`config.mk`:
```
export PLATFORM = asap7
export DESIGN_NAME = deconvolve
export DESIGN_NICKNAME = d
export VERILOG_FILES = /design/src/rtl/deconvolve.sv
export SDC_FILE = /design/constraint.sdc
export NUM_CORES = 1
export LEC_CHECK = 0
export ABC_CLOCK_PERIOD_IN_PS = 1320
export BUFFER_PORTS_ARGS = -buffer_cell BUFx3_ASAP7_75t_R
export CAP_MARGIN = 30
export CELL_PAD_IN_SITES_DETAIL_PLACEMENT = 0
export CELL_PAD_IN_SITES_GLOBAL_PLACEMENT = 2
export CORE_UTILIZATION = 43
export CORNER = TC
export DETAILED_ROUTE_END_ITERATION = 10
export HOLD_SLACK_MARGIN = 10.0
export PLACE_DENSITY_LB_ADDON = 0.1
export SYNTH_ARGS = -nofsm -noshare
export SYNTH_HDL_FRONTEND = slang
export SYNTH_SLANG_ARGS = --single-unit
export TNS_END_PERCENT = 50
```
`constraint.sdc`:
```
# times in ps, capacitances in fF
create_clock -name clk -period 1320 [get_ports clk]
set_clock_uncertainty 10 [all_clocks]
set_input_delay 264 -clock clk [delete_from_list [all_inputs] [get_ports clk]]
set_output_delay 264 -clock clk [all_outputs]
set_load 2 [all_outputs]
```
`src/rtl/deconvolve.sv`:
```
// deconvolve: sequential 8-tap inverse of convolve, 4-bit mod-16 arithmetic.
// Ports: clk/rst_n, start+h_flat (taps), y_in/y_valid/y_ready stream in,
//        x_out/x_valid/x_ready stream out, busy, done, err_h, mismatch.
module deconvolve (
  input  logic        clk,
  input  logic        rst_n,
  input  logic        start,
  input  logic [31:0] h_flat,
  input  logic [3:0]  y_in,
  input  logic        y_valid,
  output logic        y_ready,
  output logic [3:0]  x_out,
  output logic        x_valid,
  input  logic        x_ready,
  output logic        busy,
  output logic        done,
  output logic        err_h,
  output logic        mismatch
);

  typedef enum logic [2:0] {
    IDLE, CHECK, RECV, MAC, RES, OUT, FIN
  } state_t;

  state_t state_q, state_d;

  logic [7:0][3:0] h_q, h_d;
  logic [7:0][3:0] x_q, x_d;
  logic [3:0]      inv_q, inv_d;
  logic [3:0]      n_q, n_d;
  logic [3:0]      acc_q, acc_d;
  logic [2:0]      k_q, k_d;
  logic            err_q, err_d;
  logic            mis_q, mis_d;

  logic [2:0] k_lo;
  logic [2:0] k_hi;
  logic [2:0] x_idx;
  logic [3:0] prod;
  logic [3:0] res;

  function automatic logic [3:0] inv_of(input logic [3:0] a);
    logic [3:0] r;
    case (a)
      4'd1:    r = 4'd1;
      4'd3:    r = 4'd11;
      4'd5:    r = 4'd13;
      4'd7:    r = 4'd7;
      4'd9:    r = 4'd9;
      4'd11:   r = 4'd3;
      4'd13:   r = 4'd5;
      4'd15:   r = 4'd15;
      default: r = 4'd0;
    endcase
    return r;
  endfunction

  // Tap window for sample n: k runs max(1,n-7) .. min(n,7).
  assign k_lo  = (n_q >= 4'd8) ? 3'(n_q - 4'd7) : 3'd1;
  assign k_hi  = (n_q >= 4'd7) ? 3'd7 : n_q[2:0];
  assign x_idx = 3'(n_q - {1'b0, k_q});
  assign prod  = h_q[k_q] * x_q[x_idx];
  assign res   = acc_q * inv_q;

  always_comb begin
    state_d = state_q;
    h_d     = h_q;
    x_d     = x_q;
    inv_d   = inv_q;
    n_d     = n_q;
    acc_d   = acc_q;
    k_d     = k_q;
    err_d   = err_q;
    mis_d   = mis_q;
    unique case (state_q)
      IDLE: begin
        if (start) begin
          h_d     = h_flat;
          n_d     = 4'd0;
          x_d     = '0;
          err_d   = 1'b0;
          mis_d   = 1'b0;
          state_d = CHECK;
        end
      end
      CHECK: begin
        if (!h_q[0][0]) begin
          err_d   = 1'b1;
          state_d = FIN;
        end else begin
          inv_d   = inv_of(h_q[0]);
          state_d = RECV;
        end
      end
      RECV: begin
        if (y_valid) begin
          acc_d   = y_in;
          k_d     = k_lo;
          state_d = (n_q == 4'd0) ? RES : MAC;
        end
      end
      MAC: begin
        acc_d = acc_q - prod;
        k_d   = k_q + 3'd1;
        if (k_q == k_hi) state_d = RES;
      end
      RES: begin
        if (n_q < 4'd8) begin
          x_d[n_q[2:0]] = res;
          state_d       = OUT;
        end else begin
          // Samples past 7 only confirm the recovered x.
          if (acc_q != 4'd0) mis_d = 1'b1;
          if (n_q == 4'd14) begin
            state_d = FIN;
          end else begin
            n_d     = n_q + 4'd1;
            state_d = RECV;
          end
        end
      end
      OUT: begin
        if (x_ready) begin
          n_d     = n_q + 4'd1;
          state_d = RECV;
        end
      end
      FIN: state_d = IDLE;
      default: state_d = IDLE;
    endcase
  end

  always_ff @(posedge clk) begin
    if (!rst_n) begin
      state_q <= IDLE;
      h_q     <= '0;
      x_q     <= '0;
      inv_q   <= '0;
      n_q     <= '0;
      acc_q   <= '0;
      k_q     <= '0;
      err_q   <= 1'b0;
      mis_q   <= 1'b0;
    end else begin
      state_q <= state_d;
      h_q     <= h_d;
      x_q     <= x_d;
      inv_q   <= inv_d;
      n_q     <= n_d;
      acc_q   <= acc_d;
      k_q     <= k_d;
      err_q   <= err_d;
      mis_q   <= mis_d;
    end
  end

  assign y_ready  = (state_q == RECV);
  assign x_valid  = (state_q == OUT);
  assign x_out    = (state_q == OUT) ? x_q[n_q[2:0]] : 4'd0;
  assign busy     = (state_q != IDLE);
  assign done     = (state_q == FIN);
  assign err_h    = err_q;
  assign mismatch = mis_q;

endmodule

```
==> results_dict.tcl, run 1 <==
set metrics [dict create \
    max_freq_mhz 1096 \
    path_delay_family "compound AO/OA/AOI/OAI gates" \
    die_h_um 15.55 \
    dp_cells 740 \
    die_x_um 15.55 \
    worstPathCellList "INVx2, FAx1, BUFx3, INVx1, OA211x2, OR3x1, OA21x2, AND2x2, XNOR2x2, FAx1, INVx1, FAx1, FAx1, XNOR2x2, XNOR2x2, OA31x2, AO32x1, AO221x1, XNOR2x1, AND3x1, OA31x2" \
    path_max_fanout 32 \
    routabilityCongestion 0.5748 \
    layoutNonFillerInstCount 756 \
    root_buffer "BUFx4" \
    post_synth.cell_area_avg_um2 0.1239 \
    worst-slew-pin-transition_ps 245.7 \
    place_hpwl_um 1400 \
    die_area_um2 241.7 \
    rsz0062_at_grt "false" \
    r2r-start "k_q[1]" \
    clk_pin_slew_ps 27 \
    endpoint_kind "flip-flop" \
    drt-initial-drc-count 99 \
    num_vias 5852 \
    min_period_ps 912.6 \
    critPathLaunch "k_q[1]" \
    netlist_area_um2 78.92 \
    track_usage 0.09448 \
    p_leak_nw 79.35 \
    drive_gt1_frac 0.3921 \
    peakVddDrop_mv 0.8691 \
    core_region_area_um2 178.6 \
    path_buf_inv 4 \
    switchingPower_mw 0.1400 \
    yosys.area.top_type "DFFHQNx1" \
    required_ps 1364 \
    p_int_mw 0.2086 \
    postPlaceCellArea_um2 82.54 \
    hold_path_class "reg -> reg" \
    io_pins 51 \
    wl_m4_um 119 \
    wl_m2_um 860 \
    n_antenna_cell 0 \
    synthArstFlopShare 0 \
    hold_ws_ps 60.40 \
    synth_top_cell_area_share 0.3104 \
    grt_max_degree 82 \
    crit_top_cell "FAx1" \
    insertion_delay_ps 67 \
    cts_tree "built" \
    ctsResizeCount 0 \
    wl_um 1883 \
    p_per_area_mw_per_mm2 4131 \
    synth.distinct_cells 36 \
    seq_area_frac_synth 0.3104 \
    overflow 0 \
    cts.htree.levels 3 \
    cts.path.max_buffers 2 \
    status "finished, final reports clean" \
    critPathMaxStageDelay_ps 143 \
    timing.final.crit_share 0.6914 \
    crit_type "reg -> reg" \
    cts_setup_buffers 0 \
    crit_arrival_ps 957 \
    synth_ff_type "DFFHQNx1" \
    hp-start "x_q[29]" \
    first_pass_iters 4 \
    m3_length_um 845 \
    power_frac_comb 0.515 \
    fill_cells 967 \
    syn_to_final_growth_pct 6.946 \
    clockPowerShare 0.147 \
    grt_pass1_wl_um 2864 \
    cap_violations 0 \
    maxSlewViolCount 0 \
    setup_viol 0 \
    rows 49 \
    cts_buffers 9 \
    p_sw_frac 0.4015 \
    postCtsHoldBufs 0 \
    max_slew_margin 0.2321 \
    synth-seq-cells 84 \
    numPortBuffers 50 \
    netlist_instances 637 \
    drcViolationCount 0 \
    grt_pass1_vias 5329 \
    yosysMostFrequentCell "DFFHQNx1" \
    crit_path_top_delay_cell "DFFHQNx1" \
    p_seq_frac 0.338 \
    ant_nets 0 \
    yosys-top-cells-count "DFFHQNx1, OA211x2, NAND2x1" \
    synth_area_leaders "DFFHQNx1, OA211x2, NAND2x1, AND2x2, OAI22x1" \
    stdcell_area_um2 84.40 \
    clock_sinks 84 \
    yosys_warnings 1 \
    synth_nets 684 \
    start_util 0.4419 \
    nNetsFinal 700 \
    viasPerCell 7.741 \
    worstSetupStartpointType "flip-flop" \
    hold_violations 0 \
    setup_tns_ps 0 \
    routedWlPerCell_um 2.491 \
]
[flip-flops by register name, summed over array words and instances, names as in the netlist]
register  count
n_q           4
mismatch      1
h_q          32
acc_q         4
state_q       3
x_q          32
err_h         1
k_q           3
inv_q         4
[area by class of cell]
class                           count  area, um^2  area share
Multi-Input combinational cell    452       48.23      0.5714
Sequential cell                    84       24.49      0.2902
Timing Repair Buffer               52       4.549     0.05390
Tap cell                           98       2.858     0.03386
Inverter                           54       2.406     0.02850
Clock buffer                       12       1.502     0.01779
Clock inverter                      4      0.3645    0.004319
[cell families after synthesis]
logic type | synth area share
and+or+nand+nor | 0.2525
AOI/OAI and AO/OA | 0.2969
xor gates and xnor gates | 0.04619
buffers and inverters | 0.07851
DFF | 0.3104
adders and majority gates | 0.01552
[power by group through the flow]
stage	Sequential, mW	Combinational [mW]	Clock [mW]
2_1_floorplan	0.114	0.169	0
3_3_place_gp	0.122	0.178	0
3_5_place_dp	0.121	0.179	0
4_1_cts	0.118	0.179	0.0520
5_1_grt	0.119	0.189	0.0541
6_report	0.118	0.180	0.0513
[final timing paths]
check | to | slack [ps] | depth (start not counted)
worst max-delay path | acc_q[3] | 407 | 21
worst max register to register | acc_q[3] | 407 | 21
worst min register to register | x_q[29] | 60 | 2
worst min-delay path | x_q[29] | 60 | 2
[stage by stage]
| stage | util | worst slack (ps) | total power [mW] |
|---|---|---|---|
| after floorplan | - | 498.9 | 0.2830 |
| after global placement | 0.4621 | 428.2 | 0.2992 |
| after detailed placement | 0.4621 | 410.4 | 0.3001 |
| after CTS | 0.4726 | 410.0 | 0.3493 |
| after global routing | 0.4726 | 374.5 | 0.3616 |
| final | 0.4726 | 407.4 | 0.3487 |
[metal layers]
| metal | share of wire | GRT usage |
|---|---|---|
| M2 | 0.46 | 0.2463 |
| M3 | 0.45 | 0.1709 |
| M4 | 0.063 | 0.01552 |
| M5 | 0.030 | 0.02956 |
| M6 | 0 | 0 |
| M7 | 0 | 0 |
[worst register-to-register path, stage delays in order (launching register included)]
cell and delay, ps:
DFFHQNx1 143, INVx2 59, FAx1 64, BUFx3 49
INVx1 37, OA211x2 48, OR3x1 30, OA21x2 23
AND2x2 23, XNOR2x2 31, FAx1 48, INVx1 19
FAx1 35, FAx1 36, XNOR2x2 36, XNOR2x2 40
OA31x2 30, AO32x1 30, AO221x1 35, XNOR2x1 19
AND3x1 30, OA31x2 26
[cells in the final DEF, fill, tap and decap left out, drive strengths merged, types with 6 or more instances in the layout]
cell	n
AND3	25
OR3	27
AND4	6
OA21	25
DFFHQN	84
AOI21	8
FA	6
OA211	73
INV	58
XNOR2	20
BUF	64
OR2	7
OA22	6
OAI22	28
AO21	38
NOR2	26
AND2	59
OAI21	6
NAND2	67
Note: power is estimated with default switching activity, not from simulation.
==> inputs of run 2 (changes only) <==
--- a/config.mk
+++ b/config.mk
@@ -5,12 +5,13 @@
 export SDC_FILE = /design/constraint.sdc
 export NUM_CORES = 1
 export LEC_CHECK = 0
-export ABC_CLOCK_PERIOD_IN_PS = 1320
+export ABC_AREA = 1
+export ABC_CLOCK_PERIOD_IN_PS = 930
 export BUFFER_PORTS_ARGS = -buffer_cell BUFx3_ASAP7_75t_R
 export CAP_MARGIN = 30
 export CELL_PAD_IN_SITES_DETAIL_PLACEMENT = 0
 export CELL_PAD_IN_SITES_GLOBAL_PLACEMENT = 2
-export CORE_UTILIZATION = 43
+export CORE_UTILIZATION = 39
 export CORNER = TC
 export DETAILED_ROUTE_END_ITERATION = 10
 export HOLD_SLACK_MARGIN = 10.0
==> constraint.sdc (replaced) <==
# times in ps, capacitances in fF
create_clock -name clk -period 930 [get_ports clk]
set_clock_uncertainty 10 [all_clocks]
set_input_delay 186 -clock clk [delete_from_list [all_inputs] [get_ports clk]]
set_output_delay 186 -clock clk [all_outputs]
set_load 2 [all_outputs]
==> results_dict.tcl, run 2 <==
set metrics [dict create \
    worstSetupEndpoint "acc_q[3]" \
    clock_sinks 84 \
    setup_viol 0 \
    cts.path.max_buffers 2 \
    dp_slack_ps 168.2 \
    endpoint_kind "flip-flop" \
    gr-usage-m2 0.2430 \
    synthArstFlopShare 0 \
    required_ps 972 \
    timing.final.crit_share 0.8255 \
    layoutNonFillerInstCount 824 \
    cts_tree "built" \
    num_vias 6144 \
    synth.distinct_cells 40 \
    p_int_mw 0.3305 \
    rows 53 \
    critPathLaunch "k_q[0]" \
    status "finished, final reports clean" \
    n_antenna_cell 0 \
    die_area_um2 272.7 \
    drive_gt1_frac 0.2981 \
    total_power_mw 0.6171 \
    numPortBuffers 50 \
    crit_type "reg -> reg" \
    regToRegSetupSlack_ps 162 \
    maxSlewViolCount 0 \
    yosys_warnings 1 \
    place_hpwl_um 1489 \
    synth-seq-cells 84 \
    cts_setup_buffers 0 \
    nNetsFinal 760 \
    peakVddDrop_mv 1.547 \
    synth_top_cell_area_share 0.2981 \
    routedWlPerCell_um 2.430 \
    first_pass_iters 4 \
    grtUsagem4 0.01788 \
    min_period_ps 767.8 \
    die_h_um 16.51 \
    grt_pass1_vias 5675 \
    cts_buffers 9 \
    core_region_area_um2 207.1 \
    fin_ws_ps 162.2 \
    grt_pass1_wl_um 3070 \
    ff_latch_area_um2 24.49 \
    post_synth.cell_area_avg_um2 0.1194 \
    insertion_delay_ps 67 \
    cap_violations 0 \
    grt_max_degree 81 \
    hold_ws_ps 50.33 \
    max_freq_mhz 1302 \
    m3_length_um 880 \
    setup_tns_ps 0 \
    overflow 0 \
    wl_m4_um 128 \
    crit_arrival_ps 809 \
    wl_m2_um 945 \
    rr_worst_depth 21 \
    p_seq_frac 0.285 \
    fill_cells 1103 \
    netlist_instances 688 \
    top_regs "h_q (32), x_q (32)" \
    seq_area_frac_synth 0.2981 \
    postCtsHoldBufs 0 \
    p_leak_nw 80.44 \
    syn_to_final_growth_pct 8.483 \
    worstSetupStartpointType "flip-flop" \
    routabilityCongestion 0.5823 \
    path_max_fanout 12 \
    layout_common_cells "INVx1, DFFHQNx1, NAND2x1" \
    drcViolationCount 0 \
    r2r-start "k_q[0]" \
    p_sw_frac 0.4643 \
    yosys-top-cells-count "DFFHQNx1, INVx1, NAND2x1" \
    worst-slew-pin-transition_ps 224.1 \
    wl_um 2002 \
    dp_cells 808 \
    yosys.area.top_type "DFFHQNx1" \
    hold_violations 0 \
    switchingPower_mw 0.2865 \
    synth_area_leaders "DFFHQNx1, NAND2x1, OA211x2, NOR2x1, AND2x2" \
    r2r-end "acc_q[3]" \
    cts.htree.levels 3 \
    max_slew_margin 0.2997 \
    die_x_um 16.51 \
    busiest_layer "M2" \
    clockPowerShare 0.152 \
    track_usage 0.09154 \
    rsz0062_at_grt "false" \
    root_buffer "BUFx4" \
    grtUsagem3 0.1633 \
    multiInputGateArea_um2 50.20 \
    clk_pin_slew_ps 28 \
    viasPerCell 7.456 \
    io_pins 51 \
    synth_nets 735 \
    drt-initial-drc-count 157 \
    hold_path_class "reg -> reg" \
    start_util 0.3967 \
    synth_ff_type "DFFHQNx1" \
    ant_nets 0 \
    p_per_area_mw_per_mm2 6924 \
    power_frac_comb 0.562 \
    ctsResizeCount 0 \
    netlist_area_um2 82.16 \
]
## run 2: changes by cell type in the layout (fill, tap and decap cells not counted), sizes merged, moves of 16 or more
cell   previous run  this run
AOI21             8        31
XOR2              2        18
AO32              3        19
OAI22            28         3
INV              58        91
OA211            73        40
NOR2             26        51
OAI21             6        34
OR3              27         6
## run 2: logic make-up (layout without fill, tap and decap cells)
family,Yosys count,after routing,share of synthesized area
and+or+nand+nor,229,229,0.2511
AOI/OAI and AO/OA,216,216,0.2978
buffers and inverters,129,159,0.09086
DFF,84,84,0.2981
xor gates and xnor gates,24,24,0.04720
adders and majority gates,6,6,0.01491
## run 2: worst min-delay path by stage
stage                        start       end  cells past startpoint
after floorplan           inv_q[2]  inv_q[2]                      1
after global placement    inv_q[2]  inv_q[2]                      1
after detailed placement  inv_q[2]  inv_q[2]                      1
after CTS                 inv_q[2]  inv_q[2]                      1
after global routing      inv_q[2]  inv_q[2]                      1
final                     inv_q[2]  inv_q[2]                      1
## run 2: power by group through the flow
stage                     logic (mW)  registers [mW]  clock network (mW)
after floorplan                0.319           0.169                   0
after global placement         0.345           0.181                   0
after detailed placement       0.345           0.181                   0
after CTS                      0.346           0.176              0.0954
after global routing           0.363           0.178              0.0987
final                          0.347           0.176              0.0940
## run 2: layout make-up
class / count / share of cell area
multi-input combinational: 475 / 0.5632
sequential: 84 / 0.2748
clock inverter: 2 / 0.002127
clock buffer: 14 / 0.02666
tap: 106 / 0.03468
timing repair buffer: 54 / 0.05300
inverter: 89 / 0.04548
## run 2: worst max-delay path, cell delays in order (launching register included)
cell,delay (ps)
DFFHQNx1,115
NOR2x1,38
FAx1,51
BUFx3,40
INVx1,71
AOI21x1,26
NAND2x1,19
AOI21x1,17
OR2x2,33
NAND2x1,15
XOR2x2,31
FAx1,50
INVx1,20
FAx1,28
FAx1,54
INVx1,31
NOR3x1,20
OAI21x1,16
NAND2x2,17
AND2x4,21
OAI21x1,9
AOI21x1,12
## run 2: per-layer routing
metal  share of wire  up-vias
M5             0.024        0
M1                 -     2362
M7                 0        -
M2              0.47     3414
M3              0.44      316
M6                 0        0
M4             0.064       52
## run 2: metrics by stage
step	utilization	cell area [um^2]
after floorplan	-	82.16
after global placement	0.4180	86.56
final	0.4304	89.13
after detailed placement	0.4180	86.56
after global routing	0.4304	89.13
after CTS	0.4304	89.13
==> inputs of run 3 (changes only) <==
--- a/config.mk
+++ b/config.mk
@@ -5,13 +5,13 @@
 export SDC_FILE = /design/constraint.sdc
 export NUM_CORES = 1
 export LEC_CHECK = 0
-export ABC_AREA = 1
-export ABC_CLOCK_PERIOD_IN_PS = 930
+export ABC_AREA = 0
+export ABC_CLOCK_PERIOD_IN_PS = 745
 export BUFFER_PORTS_ARGS = -buffer_cell BUFx3_ASAP7_75t_R
 export CAP_MARGIN = 30
 export CELL_PAD_IN_SITES_DETAIL_PLACEMENT = 0
 export CELL_PAD_IN_SITES_GLOBAL_PLACEMENT = 2
-export CORE_UTILIZATION = 39
+export CORE_UTILIZATION = 40
 export CORNER = TC
 export DETAILED_ROUTE_END_ITERATION = 10
 export HOLD_SLACK_MARGIN = 10.0
==> constraint.sdc (replaced) <==
# times in ps, capacitances in fF
create_clock -name clk -period 745 [get_ports clk]
set_clock_uncertainty 10 [all_clocks]
set_input_delay 149 -clock clk [delete_from_list [all_inputs] [get_ports clk]]
set_output_delay 149 -clock clk [all_outputs]
set_load 2 [all_outputs]
==> results_dict.tcl, run 3 (synthesis results as in run 1) <==
set metrics [dict create \
    routedWlPerCell_um 2.489 \
    postCtsHoldBufs 0 \
    total_power_mw 0.6566 \
    worst-slew-pin-transition_ps 200.9 \
    drive_gt1_frac 0.4003 \
    viasPerCell 7.671 \
    max_freq_mhz 1347 \
    syn_to_final_growth_pct 9.809 \
    die_h_um 16.05 \
    worstSetupStartpointType "flip-flop" \
    n_antenna_cell 0 \
    path_buf_inv 3 \
    core_region_area_um2 192.6 \
    numPortBuffers 50 \
    hold_path_class "reg -> reg" \
    track_usage 0.09039 \
    peakVddDrop_mv 2.395 \
    drcViolationCount 0 \
    min_period_ps 742.4 \
    fin_ws_ps 2.618 \
    timing.final.crit_share 0.9965 \
    rsz0062_at_grt "true" \
    first_pass_iters 4 \
    num_vias 5899 \
    grt_pass1_vias 5373 \
    top_regs "h_q (32), x_q (32)" \
    p_per_area_mw_per_mm2 7576 \
    maxSlewViolCount 0 \
    status "finished, final reports clean" \
    setup_tns_ps 0 \
    crit_type "reg -> reg" \
    path_max_fanout 22 \
    die_x_um 16.05 \
    ctsResizeCount 0 \
    cts.path.max_buffers 2 \
    grt_max_degree 82 \
    cts_tree "built" \
    place_hpwl_um 1401 \
    endpoint_kind "flip-flop" \
    path_delay_family "adder cells" \
    crit_top_cell "FAx1" \
    cts_setup_buffers 0 \
    max_slew_margin 0.3720 \
    cap_violations 0 \
    clock_sinks 84 \
    critPathMaxStageDelay_ps 58 \
    setup_viol 0 \
    drt-initial-drc-count 137 \
    crit_path_top_delay_cell "DFFHQNx1" \
    routabilityCongestion 0.5868 \
    start_util 0.4098 \
    nNetsFinal 709 \
    overflow 0 \
    mostFrequentLayoutCell "DFFHQNx1" \
    crit_arrival_ps 787 \
    die_area_um2 257.5 \
    p_leak_nw 83.22 \
    io_pins 51 \
    dp_slack_ps 4.821 \
    ant_nets 0 \
    cts_buffers 9 \
    layout_common_cells "DFFHQNx1, OA211x2, NAND2x1" \
    worstPathCellList "INVx1, AND2x4, FAx1, BUFx6f, NAND2x1, OA211x2, OR3x1, AND2x4, NAND2x1, XNOR2x2, FAx1, INVx1, FAx1, FAx1, XNOR2x2, XNOR2x2, OA31x2, AO32x1, AO221x1, XNOR2x1, AND3x1, OA31x2" \
    cts.htree.levels 3 \
    root_buffer "BUFx4" \
    clk_pin_slew_ps 32 \
    hold_violations 0 \
    grt_pass1_wl_um 2944 \
    required_ps 789 \
    rows 51 \
    wl_um 1914 \
    hold_ws_ps 60.00 \
    insertion_delay_ps 68 \
]
==> run 3: cell types whose count changed in the layout (fill, tap and decap cells not counted), sizes merged, moves of 16 or more <==
cell	change
NOR2	-25
AO32	-16
INV	-35
OA211	+33
OAI22	+25
XOR2	-16
AOI21	-23
OR3	+21
OAI21	-28
==> run 3: area by class of cell <==
| class | count | area, um^2 |
|---|---|---|
| Clock inverter | 3 | 0.6124 |
| Inverter | 54 | 2.406 |
| Clock buffer | 13 | 2.435 |
| Sequential cell | 84 | 24.49 |
| Multi-Input combinational cell | 452 | 48.35 |
| Tap cell | 102 | 2.974 |
| Fill cell | 1003 | 105.9 |
| Timing Repair Buffer | 61 | 5.395 |
==> run 3: final timing paths <==
kind / from / to / slack (ps) / cells past startpoint
max: k_q[0] / acc_q[3] / 3 / 22
min: x_q[9] / x_q[9] / 60 / 2
max reg2reg: k_q[0] / acc_q[3] / 3 / 22
min reg2reg: x_q[9] / x_q[9] / 60 / 2
==> run 3: where the power goes <==
part	total [mW]	internal, mW	leakage (nW)	switching [mW]
registers	0.201	0.177	18.6	0.0241
logic	0.330	0.156	60.5	0.174
clock network	0.125	0.0708	4.06	0.0546
total	0.657	0.404	83.2	0.252
==> run 3: routing by layer <==
layer | wire, um | track usage | up-vias | part of all wire
M7 | 0 | 0 | - | 0
M6 | 0 | 0 | 0 | 0
M5 | 39 | 0.01727 | 0 | 0.020
M4 | 150 | 0.02525 | 41 | 0.078
M3 | 882 | 0.1668 | 294 | 0.46
M2 | 841 | 0.2315 | 3317 | 0.44
M1 | - | - | 2247 | -
==> run 3: worst register-to-register path, stage delays in order, from the launching register on <==
cell and delay [ps]:
DFFHQNx1 58, INVx1 18, AND2x4 23, FAx1 47
BUFx6f 35, NAND2x1 18, OA211x2 38, OR3x1 33
AND2x4 24, NAND2x1 13, XNOR2x2 38, FAx1 50
INVx1 23, FAx1 30, FAx1 33, XNOR2x2 42
XNOR2x2 33, OA31x2 29, AO32x1 29, AO221x1 35
XNOR2x1 18, AND3x1 29, OA31x2 26
==> run 3: per-stage QoR <==
| stage | cells | instance area, um^2 | utilization |
|---|---|---|---|
| final | 769 | 86.66 | 0.4500 |
| after global routing | 769 | 86.66 | 0.4500 |
| after CTS | 769 | 86.66 | 0.4500 |
| after detailed placement | 753 | 83.62 | 0.4342 |
| after global placement | 753 | 83.62 | 0.4342 |
| after floorplan | 637 | 79.07 | - |
